## config.mk

```make
export PLATFORM = asap7
export DESIGN_NAME = rc4_ksa_ctrl
export DESIGN_NICKNAME = d
export VERILOG_FILES = /design/src/rtl/rc4_ksa_ctrl.sv
export SDC_FILE = /design/constraint.sdc
export NUM_CORES = 1
export LEC_CHECK = 0
export BUFFER_PORTS_ARGS = -buffer_cell BUFx2_ASAP7_75t_R
export CAP_MARGIN = 20
export CORE_UTILIZATION = 30
export CORNER = TC
export CTS_CLUSTER_DIAMETER = 25
export CTS_CLUSTER_SIZE = 25
export DETAILED_ROUTE_END_ITERATION = 7
export PLACE_DENSITY_LB_ADDON = 0.15
export SYNTH_ARGS = -nofsm -noshare
export SYNTH_HDL_FRONTEND = slang
export SYNTH_SLANG_ARGS = --single-unit
```

## constraint.sdc

```tcl
# times in ps, capacitances in fF
create_clock -name clk -period 310 [get_ports clk]
set_input_delay 31 -clock clk [delete_from_list [all_inputs] [get_ports clk]]
set_output_delay 31 -clock clk [all_outputs]
set_load 5 [all_outputs]
```

## src/rtl/rc4_ksa_ctrl.sv

```systemverilog
`default_nettype none
// ============================================================================
// Module  : rc4_ksa_ctrl
// Brief   : RC4 key-scheduling controller driving an external 256x8 S-box RAM.
//           Optional abort input enabled by macro RC4_KSA_ABORT_EN.
// Revision: 1.0 - initial release
// ============================================================================
module rc4_ksa_ctrl (
    input  logic       clk,
    input  logic       rst_n,
    input  logic       start,
    input  logic [3:0] key_len,
    output logic [3:0] key_addr,
    input  logic [7:0] key_byte,
    output logic [7:0] s_addr,
    output logic       s_we,
    output logic [7:0] s_wdata,
    input  logic [7:0] s_rdata,
    output logic       busy,
    output logic       done,
    output logic [7:0] j_out
`ifdef RC4_KSA_ABORT_EN
    ,
    input  logic       abort
`endif
);

    typedef enum logic [3:0] {
        ST_IDLE = 4'd0,
        ST_INIT = 4'd1,
        ST_RD_I = 4'd2,
        ST_LD_I = 4'd3,
        ST_RD_J = 4'd4,
        ST_LD_J = 4'd5,
        ST_WR_I = 4'd6,
        ST_WR_J = 4'd7,
        ST_DONE = 4'd8
    } state_t;

    state_t     r_state;
    state_t     w_state_nxt;
    logic [7:0] r_i;
    logic [7:0] r_j;
    logic [3:0] r_k;
    logic [7:0] r_si;
    logic [7:0] r_sj;
    logic [3:0] r_klen;

    assign key_addr = r_k;
    assign j_out    = r_j;
    assign busy     = (r_state != ST_IDLE);

    always_comb begin
        w_state_nxt = r_state;
        s_we        = 1'b0;
        s_addr      = 8'd0;
        s_wdata     = 8'd0;
        done        = 1'b0;
        case (r_state)
            ST_IDLE: if (start) w_state_nxt = ST_INIT;
            ST_INIT: begin
                s_we    = 1'b1;
                s_addr  = r_i;
                s_wdata = r_i;
                if (r_i == 8'hFF) w_state_nxt = ST_RD_I;
            end
            ST_RD_I: begin
                s_addr      = r_i;
                w_state_nxt = ST_LD_I;
            end
            ST_LD_I: w_state_nxt = ST_RD_J;
            ST_RD_J: begin
                s_addr      = r_j;
                w_state_nxt = ST_LD_J;
            end
            ST_LD_J: w_state_nxt = ST_WR_I;
            ST_WR_I: begin
                s_we        = 1'b1;
                s_addr      = r_i;
                s_wdata     = r_sj;
                w_state_nxt = ST_WR_J;
            end
            ST_WR_J: begin
                s_we        = 1'b1;
                s_addr      = r_j;
                s_wdata     = r_si;
                w_state_nxt = (r_i == 8'hFF) ? ST_DONE : ST_RD_I;
            end
            ST_DONE: begin
                done        = 1'b1;
                w_state_nxt = ST_IDLE;
            end
            default: w_state_nxt = ST_IDLE;
        endcase
`ifdef RC4_KSA_ABORT_EN
        // Abort wins over everything: suppress this cycle's write and pulse.
        if (abort && (r_state != ST_IDLE)) begin
            s_we        = 1'b0;
            done        = 1'b0;
            w_state_nxt = ST_IDLE;
        end
`endif
    end

    always_ff @(posedge clk) begin
        if (!rst_n) begin
            r_state <= ST_IDLE;
            r_i     <= 8'd0;
            r_j     <= 8'd0;
            r_k     <= 4'd0;
            r_si    <= 8'd0;
            r_sj    <= 8'd0;
            r_klen  <= 4'd0;
        end else begin
            r_state <= w_state_nxt;
            case (r_state)
                ST_IDLE: begin
                    if (start) begin
                        r_klen <= key_len;
                        r_i    <= 8'd0;
                        r_j    <= 8'd0;
                        r_k    <= 4'd0;
                    end
                end
                ST_INIT: r_i <= r_i + 8'd1;
                ST_LD_I: begin
                    r_si <= s_rdata;
                    r_j  <= r_j + s_rdata + key_byte;
                end
                ST_LD_J: r_sj <= s_rdata;
                ST_WR_J: begin
                    if (r_i != 8'hFF) begin
                        r_i <= r_i + 8'd1;
                        r_k <= (r_k == r_klen) ? 4'd0 : r_k + 4'd1;
                    end
                end
                default: ;
            endcase
        end
    end

endmodule
`default_nettype wire

```

==> results.json, run 1 <==
{
  "status": "finished with violations",
  "violations": "setup timing",
  "insertion_delay_ps": 59,
  "die_x_um": 13.6,
  "cp_top_family": "flip-flops",
  "power_density_nw_per_um2": 7870,
  "async_flop_share": 0,
  "synth_top_area_cell": "DFFHQNx1",
  "io_pins": 54,
  "drive_above_1_share": 0.543,
  "grt_first_pass_wirelength_um": 1540,
  "cts.htree.levels": 2,
  "first_pass_iters": 3,
  "r2r_cells": 9,
  "route.detailed.drc": 0,
  "dr_wl_m3_um": 481,
  "critPathKind": "reg -> out",
  "wl_um": 1010,
  "io_buffers": 53,
  "period_share": 1.05,
  "routed.top_layer": "M5",
  "ys_seq_elements": 44,
  "r2r_setup_slack_ps": -12,
  "cts.path.max_buffers": 2,
  "wl_per_cell_um": 1.99,
  "whs_path_depth": 2,
  "setup_ws_ps": -16.8,
  "gp_congestion": 0.549,
  "cts_tree": "built",
  "antenna_cells": 0,
  "dominantRegCellSynth": "DFFHQNx1",
  "crit_required_ps": 279,
  "numCtsBuffers": 5,
  "start_util": 0.309,
  "p_leak_nw": 53.1,
  "num_vias": 3289,
  "clock-skew-final_ps": 3.48,
  "path_common_cell": "AND2x4",
  "crit_cells": 7,
  "finalSetupViolations": 19,
  "clkTransAtPathRegs_ps": 27,
  "placed_cells": 468,
  "syn-num-nets": 351,
  "max-cap-violations": 0,
  "timing.fmax_ghz": 3.06,
  "die-area_um2": 184,
  "cp-end-kind": "output pin",
  "hold_path_end": "r_si[6]$_SDFFE_PN0P_",
  "cpPeakStageDelay_ps": 79,
  "synthTopCellsByArea": "DFFHQNx1, OA211x2, NAND2x1",
  "die_y_um": 13.6,
  "synth_top_area_frac": 0.319,
  "grt_max_degree": 34,
  "slew_violations": 0,
  "cp_max_fo": 8,
  "overflow": 0,
  "fp.coreArea_um2": 130,
  "fin_crit_ps": 327,
  "first_iter_violations": 62,
  "fin_cells": 506,
  "arrival_ps": 296,
  "synth_seq_area_share": 0.319,
  "root_buffer": "BUFx4",
  "hold_ws_ps": 3.61,
  "relSlewSlack": 0.733,
  "rows": 42,
  "final-hold-violation-count": 0,
  "r2r_end": "j_out[6]$_SDFFE_PN0P_",
  "grt_usage": 0.0682,
  "rsz0062_at_grt": "yes",
  "areaGrowthSynthToFinish_pct": 29.3,
  "wl_m2_um": 411,
  "postRouteAntennaNets": 0,
  "first_global_vias": 3059,
  "wl_m4_um": 78,
  "ys_warn_count": 1,
  "synth.distinct_cells": 33,
  "worst_pin_slew_ps": 85.5,
  "crit_path_start_kind": "flop",
  "netlist_instances": 320,
  "dp_hpwl_um": 721,
  "r2r-start": "j_out[1]$_SDFFE_PN0P_",
  "nets": 453,
  "path_buf_inv": 2,
  "critPathLaunch": "r_state[1]$_SDFFE_PN0P_",
  "vdd.ir_drop.worst_mv": 2.20,
  "routed_via_density": 6.50,
  "path_cells": "AND2x4 -> AND2x4 -> AO21x1 -> NAND2x1 -> BUFx6f -> OAI22x1 -> BUFx3",
  "clock-sinks": 44,
  "avgSynthCellArea_um2": 0.126,
  "power.total_w": 0.000409,
  "worstHoldStart": "s_rdata[6]",
  "hp-class": "in -> reg",
  "cpMaxStageDelayCell": "DFFHQNx2",
  "synth.cell_area_um2": 40.2
}
[cell usage after synthesis (2+ instances only)]
| cell type | instances |
|---|---|
| AND2x4 | 2 |
| OR4x1 | 5 |
| MAJx2 | 5 |
| AO21x1 | 9 |
| OAI21x1 | 4 |
| BUFx6f | 3 |
| OA222x2 | 8 |
| AND4x1 | 6 |
| OA211x2 | 26 |
| NAND2x1 | 27 |
| OAI22x1 | 8 |
| OR2x2 | 2 |
| AND3x1 | 20 |
| INVx1 | 49 |
| DFFHQNx1 | 44 |
| AND2x2 | 15 |
| AOI21x1 | 4 |
| OA21x2 | 16 |
| FAx1 | 8 |
| OR3x1 | 5 |
| OA22x2 | 2 |
| XNOR2x2 | 11 |
| NOR2x1 | 12 |
| AND5x1 | 2 |
| BUFx2 | 15 |
| XOR2x2 | 5 |
[layout make-up]
class                           instances  area (µm²)
Sequential cell                        44        12.9
Timing Repair Buffer                  115        9.99
Clock inverter                          2       0.146
Fill cell                             697        78.4
Clock buffer                            5       0.510
Tap cell                               84        2.45
Multi-Input combinational cell        207        23.8
Inverter                               49        2.29
[cells by family after synthesis]
family,after synthesis,share of synthesized area
xor gates and xnor gates,16,0.0638
buffers and inverters,69,0.0964
adders and majority gates,13,0.0569
DFF,44,0.319
AOI/OAI and AO/OA,81,0.244
and+or+nand+nor,97,0.220
[worst max-delay path by stage]
stage,to,slack (ps)
after floorplan,j_out[7]$_SDFFE_PN0P_,-25
after global placement,j_out[5]$_SDFFE_PN0P_,-26
after detailed placement,j_out[5]$_SDFFE_PN0P_,-28
after CTS,s_addr[6],-16
after global routing,s_addr[3],-26
final,s_addr[5],-17
[power by group]
group          internal, W  switching, W
Sequential        0.000176    0.00000505
Clock            0.0000322     0.0000608
Combinational    0.0000716     0.0000641
[layout by cell type, fill, tap and decap left out, types with 2 or more instances in the layout]
cell type / instances
AND2x2: 13
AND2x4: 4
AND3x1: 20
AND4x1: 6
AND5x1: 2
AO21x1: 9
AOI21x1: 4
BUFx2: 41
BUFx3: 65
BUFx4: 5
BUFx6f: 9
DFFHQNx1: 41
DFFHQNx2: 3
FAx1: 8
INVx1: 41
INVx2: 6
INVx3: 4
MAJx2: 5
NAND2x1: 25
NAND2x2: 2
NOR2x1: 12
OA211x2: 26
OA21x2: 16
OA222x2: 8
OA22x2: 2
OAI21x1: 4
OAI22x1: 8
OR2x2: 2
OR3x1: 4
OR4x1: 5
XNOR2x2: 11
XOR2x2: 5
[through the flow]
stage / area (µm²) / setup WS [ps] / TNS (ps) / util
final: 52.0 / -16.8 / -243 / 0.399
after global routing: 52.0 / -26.2 / -437 / 0.399
after CTS: 51.0 / -16.4 / -263 / 0.391
after detailed placement: 47.7 / -27.8 / -101 / 0.366
after global placement: 47.7 / -25.5 / -89.6 / 0.366
after floorplan: 40.3 / -24.9 / -93.7 / -
[what timing repair did]
item                                   CTS  global route
resized for setup                       30             9
endpoints found under the hold margin    4             0
setup endpoints to repair               21            27
setup buffers                           19             8
hold buffers                             4             0
pin swaps                                8            17
[state kept, by name, summed over array words and instances (netlist names)]
register	flops
r_sj	8
r_i	8
j_out	8
r_si	8
r_state	4
r_klen	4
key_addr	4
[routing by layer]
| metal | vias up | GRT usage |
|---|---|---|
| M1 | 1285 | - |
| M2 | 1804 | 0.154 |
| M3 | 168 | 0.134 |
| M4 | 32 | 0.0209 |
| M5 | 0 | 0.0241 |
| M6 | 0 | 0 |
| M7 | - | 0 |
No activity file was read; power rests on OpenSTA's default activity.
==> inputs of run 2 (changes only) <==
Settings changed: BUFFER_PORTS_ARGS -buffer_cell BUFx2_ASAP7_75t_R to -buffer_cell BUFx3_ASAP7_75t_R, CORE_UTILIZATION 30 to 34.
==> results.json, run 2 (synthesized netlist as in run 1, its figures left out) <==
{
  "die_x_um": 12.9,
  "grt_max_degree": 48,
  "place_area_um2": 48.4,
  "p_int_w": 0.000292,
  "first_global_vias": 3165,
  "areaGrowthSynthToFinish_pct": 30.5,
  "layout_common_cells": "BUFx3, DFFHQNx1, INVx1, OA211x2, NAND2x1",
  "combPwrFrac": 0.317,
  "final_cell_area_um2": 52.5,
  "slew_violations": 0,
  "seq_area_um2": 12.9,
  "hold_ws_ps": 3.07,
  "cp_max_fo": 8,
  "vdd.ir_drop.worst_mv": 3.03,
  "cts_tree": "built",
  "fp.coreArea_um2": 114,
  "switching_share": 0.304,
  "die-area_um2": 166,
  "crit_path_start_kind": "flop",
  "rsz0062_at_grt": "yes",
  "power_density_nw_per_um2": 7980,
  "die_y_um": 12.9,
  "nets": 452,
  "overflow": 0,
  "clock-sinks": 44,
  "violations": "setup timing",
  "fillers": 640,
  "critPathKind": "reg -> out",
  "worst_pin_slew_ps": 107,
  "fin_crit_ps": 329,
  "drive_above_1_share": 0.543,
  "antenna_cells": 0,
  "wl_m4_um": 64,
  "io_pins": 54,
  "cts.htree.levels": 2,
  "cp-end-kind": "output pin",
  "first_pass_iters": 2,
  "routed_via_density": 6.57,
  "dr_wl_m3_um": 504,
  "mostFrequentLayoutCell": "BUFx3",
  "rows": 39,
  "wl_per_cell_um": 2.02,
  "relSlewSlack": 0.664,
  "numCtsBuffers": 5,
  "max-cap-violations": 0,
  "p_seq_frac": 0.430,
  "wl_um": 1010,
  "placed_cells": 464,
  "status": "finished with violations",
  "insertion_delay_ps": 58,
  "power.total_w": 0.000419,
  "p_switching_w": 0.000128,
  "fin_cells": 500,
  "multiInputGateArea_um2": 23.8,
  "p_leak_nw": 55.6,
  "root_buffer": "BUFx4",
  "postRouteAntennaNets": 0,
  "period_share": 1.06,
  "hp-class": "in -> reg",
  "grt_first_pass_wirelength_um": 1600,
  "finalSetupViolations": 19,
  "crit_required_ps": 279,
  "clockPowerShare": 0.254,
  "final-hold-violation-count": 0,
  "wl_m2_um": 413,
  "first_iter_violations": 44,
  "clock-skew-final_ps": 3.07,
  "timing.fmax_ghz": 3.04,
  "gp_congestion": 0.543,
  "setup_ws_ps": -19.2,
  "grt_usage": 0.0762,
  "final_core_util": 0.462,
  "num_vias": 3287,
  "cts.path.max_buffers": 2,
  "start_util": 0.354,
  "route.detailed.drc": 0,
  "arrival_ps": 298,
  "clkTransAtPathRegs_ps": 27,
  "dp_hpwl_um": 706,
  "io_buffers": 53
}
run 2: changes by cell type in the layout (fill, tap and decap cells not counted), sizes merged:
cell / delta
INV: -1
BUF: +1
run 2: area by class of cell:
type / count / area share
clock inverters: 1 / 0.00139
repair buffers: 114 / 0.199
clock buffers: 7 / 0.0150
inverters: 49 / 0.0439
flip-flops and latches: 44 / 0.245
well taps: 78 / 0.0433
multi-input cells: 207 / 0.453
run 2: power by group through the flow:
stage                      logic, W  registers, W  clock network [W]
after floorplan           0.0000943      0.000186                  0
after global placement     0.000118      0.000188                  0
after detailed placement   0.000118      0.000188                  0
after CTS                  0.000131      0.000180           0.000108
after global routing       0.000139      0.000180           0.000113
final                      0.000133      0.000180           0.000106
run 2: layer usage:
layer	global-route usage	up-vias	share of wire
M2	0.173	1831	0.41
M7	0	-	0
M4	0.0188	39	0.063
M1	-	1283	-
M5	0.0227	0	0.030
M6	0	0	0
M3	0.155	134	0.50
run 2: what timing repair did:
item | CTS | global route
pin swaps | 10 | 10
resized for setup | 15 | 11
setup endpoints to repair | 21 | 20
gates cloned | 1 | 0
hold buffers | 4 | 1
setup buffers | 18 | 4
hold endpoints to repair | 4 | 1
run 2: worst max-delay path, stage by stage, from the launching register on:
cell and delay [ps]:
DFFHQNx2 75, BUFx6f 27, XOR2x2 27, OR3x2 52, OAI22x1 25, BUFx3 29
run 2: worst paths after layout:
kind	from	endpoint	slack, ps	depth (start not counted)
worst min-delay path	s_rdata[0]	r_sj[0]$_SDFFE_PN0P_	3	2
worst max register to register	j_out[1]$_SDFFE_PN0P_	j_out[6]$_SDFFE_PN0P_	-8	9
worst max-delay path	r_state[1]$_SDFFE_PN0P_	s_addr[5]	-19	5
worst min register to register	key_addr[3]$_SDFFE_PN0P_	key_addr[3]$_SDFFE_PN0P_	82	2
run 2: through the flow:
stage / setup WS [ps] / TNS [ps]
floorplan: -24.9 / -93.7
global placement: -15.5 / -52.3
detailed placement: -24.1 / -86.9
CTS: -16.9 / -224
global route: -26.0 / -418
finish: -19.2 / -231
==> inputs of run 3 (changes only) <==
Settings changed: BUFFER_PORTS_ARGS -buffer_cell BUFx3_ASAP7_75t_R to not set, CORE_UTILIZATION 34 to 42, DONT_BUFFER_PORTS set to 1.
==> results.json, run 3 (synthesized netlist as in run 1, its figures left out) <==
{
  "slew_violations": 0,
  "dp_hpwl_um": 662,
  "vdd.ir_drop.worst_mv": 2.61,
  "io_pins": 54,
  "r2r_cells": 9,
  "rows": 35,
  "cts.path.max_buffers": 2,
  "setup_ws_ps": -12.2,
  "combPwrFrac": 0.299,
  "cp-end-kind": "output pin",
  "r2r-start": "j_out[1]$_SDFFE_PN0P_",
  "hp-class": "in -> reg",
  "die-area_um2": 139,
  "placed_cells": 405,
  "drive_above_1_share": 0.525,
  "antenna_cells": 0,
  "die_x_um": 11.8,
  "hold_path_end": "r_klen[0]$_SDFFE_PN0P_",
  "r2r_end": "j_out[5]$_SDFFE_PN0P_",
  "period_share": 1.04,
  "root_buffer": "BUFx2",
  "worstHoldStart": "key_len[0]",
  "layout_common_cells": "BUFx3, DFFHQNx1, BUFx2, INVx1, OA211x2",
  "p_int_w": 0.000294,
  "cp_max_fo": 7,
  "power.total_w": 0.000424,
  "arrival_ps": 291,
  "p_switching_w": 0.000130,
  "timing.fmax_ghz": 3.10,
  "first_pass_iters": 4,
  "wl_um": 917,
  "path_cells": "OR4x2 -> BUFx3 -> OA222x2 -> INVx3",
  "violations": "setup timing",
  "switching_share": 0.307,
  "numCtsBuffers": 5,
  "cpPeakStageDelay_ps": 86,
  "critPathKind": "reg -> out",
  "fin_cells": 470,
  "die_y_um": 11.8,
  "grt_max_degree": 47,
  "areaGrowthSynthToFinish_pct": 23.4,
  "power_density_nw_per_um2": 8530,
  "cts_tree": "built",
  "io_buffers": 0,
  "wl_per_cell_um": 1.95,
  "overflow": 0,
  "first_global_vias": 2953,
  "mostFrequentLayoutCell": "BUFx3",
  "gp_congestion": 0.555,
  "grt_first_pass_wirelength_um": 1440,
  "max-cap-violations": 0,
  "fp.coreArea_um2": 91.9,
  "fin_crit_ps": 322,
  "route.detailed.drc": 0,
  "cts.htree.levels": 2,
  "final-hold-violation-count": 0,
  "postRouteAntennaNets": 0,
  "nets": 430,
  "r2r_setup_slack_ps": -10,
  "start_util": 0.438,
  "finalSetupViolations": 19,
  "first_iter_violations": 104,
  "status": "finished with violations",
  "clkTransAtPathRegs_ps": 48,
  "relSlewSlack": 0.479,
  "p_seq_frac": 0.425,
  "p_leak_nw": 49.1,
  "worst_pin_slew_ps": 167,
  "cpMaxStageDelayCell": "DFFHQNx2",
  "crit_required_ps": 279,
  "whs_path_depth": 3,
  "crit_path_start_kind": "flop",
  "clock-skew-final_ps": 6.10,
  "routed_via_density": 6.73,
  "clockPowerShare": 0.276,
  "clock-sinks": 44,
  "rsz0062_at_grt": "yes",
  "grt_usage": 0.0822,
  "num_vias": 3161,
  "insertion_delay_ps": 59
}
run 3: cell types whose count changed in the layout (fill, tap and decap cells not counted), moves of 3 or more:
cell and change:
INVx3 +7, BUFx6f -8, BUFx4 -5, BUFx3 -45, BUFx2 +34, INVx2 -3, INVx1 -3
run 3: layer usage:
metal / wire length [µm] / track usage / up-vias
M1: - / - / 1239
M2: 360 / 0.186 / 1708
M3: 431 / 0.167 / 175
M4: 89 / 0.0259 / 39
M5: 36 / 0.0208 / 0
M6: 0 / 0 / 0
M7: 0 / 0 / -
run 3: stage by stage:
stage	worst slack (ps)	hold slack (ps)	util	instance area [µm²]	TNS (ps)
2_1_floorplan	-24.9	50.4	-	40.3	-93.7
3_3_place_gp	-13.9	37.3	0.475	43.7	-41.5
3_5_place_dp	-25.1	37.3	0.475	43.7	-84.2
4_1_cts	-14.7	11.3	0.534	49.0	-194
5_1_grt	-22.7	9.09	0.541	49.7	-360
6_report	-12.2	12.2	0.541	49.7	-186
run 3: layout make-up:
cell class / instances / area [µm²]
repair buffers: 92 / 7.63
fillers: 499 / 42.2
well taps: 70 / 2.04
clock inverters: 2 / 0.190
multi-input cells: 207 / 23.7
flip-flops and latches: 44 / 12.9
clock buffers: 6 / 0.802
inverters: 49 / 2.42
run 3: worst max-delay path, delay by kind of cell, from the launching register on:
| kind | cells | cell delay (ps) |
|---|---|---|
| flip-flops | 1 | 86 |
| AND/OR/NAND/NOR | 1 | 60 |
| buffers and inverters | 2 | 45 |
| AO/OA/AOI/OAI | 1 | 38 |
run 3: how the worst max path moves through the flow:
| stage | from | end | depth (start not counted) |
|---|---|---|---|
| CTS | r_state[0]$_SDFFE_PN0P_ | s_addr[7] | 4 |
| global route | j_out[2]$_SDFFE_PN0P_ | j_out[7]$_SDFFE_PN0P_ | 9 |
| finish | r_state[1]$_SDFFE_PN0P_ | s_wdata[2] | 4 |
| detailed placement | j_out[4]$_SDFFE_PN0P_ | j_out[7]$_SDFFE_PN0P_ | 8 |
| floorplan | j_out[2]$_SDFFE_PN0P_ | j_out[7]$_SDFFE_PN0P_ | 8 |
| global placement | j_out[2]$_SDFFE_PN0P_ | j_out[7]$_SDFFE_PN0P_ | 8 |
run 3: power groups by stage:
stage | sequential, W | combinational (W) | clock [W]
finish | 0.000180 | 0.000127 | 0.000117
global route | 0.000181 | 0.000132 | 0.000120
CTS | 0.000180 | 0.000123 | 0.000117
detailed placement | 0.000188 | 0.000103 | 0
global placement | 0.000188 | 0.000103 | 0
floorplan | 0.000186 | 0.0000943 | 0
run 3: timing repair:
item                                    4_1_cts  5_1_grt
hold buffers                                 35        0
gates resized for setup                      25        1
endpoints found under the setup margin       21       29
hold endpoints to repair                     44        0
setup buffers                                16        7
pin swaps                                    20       14
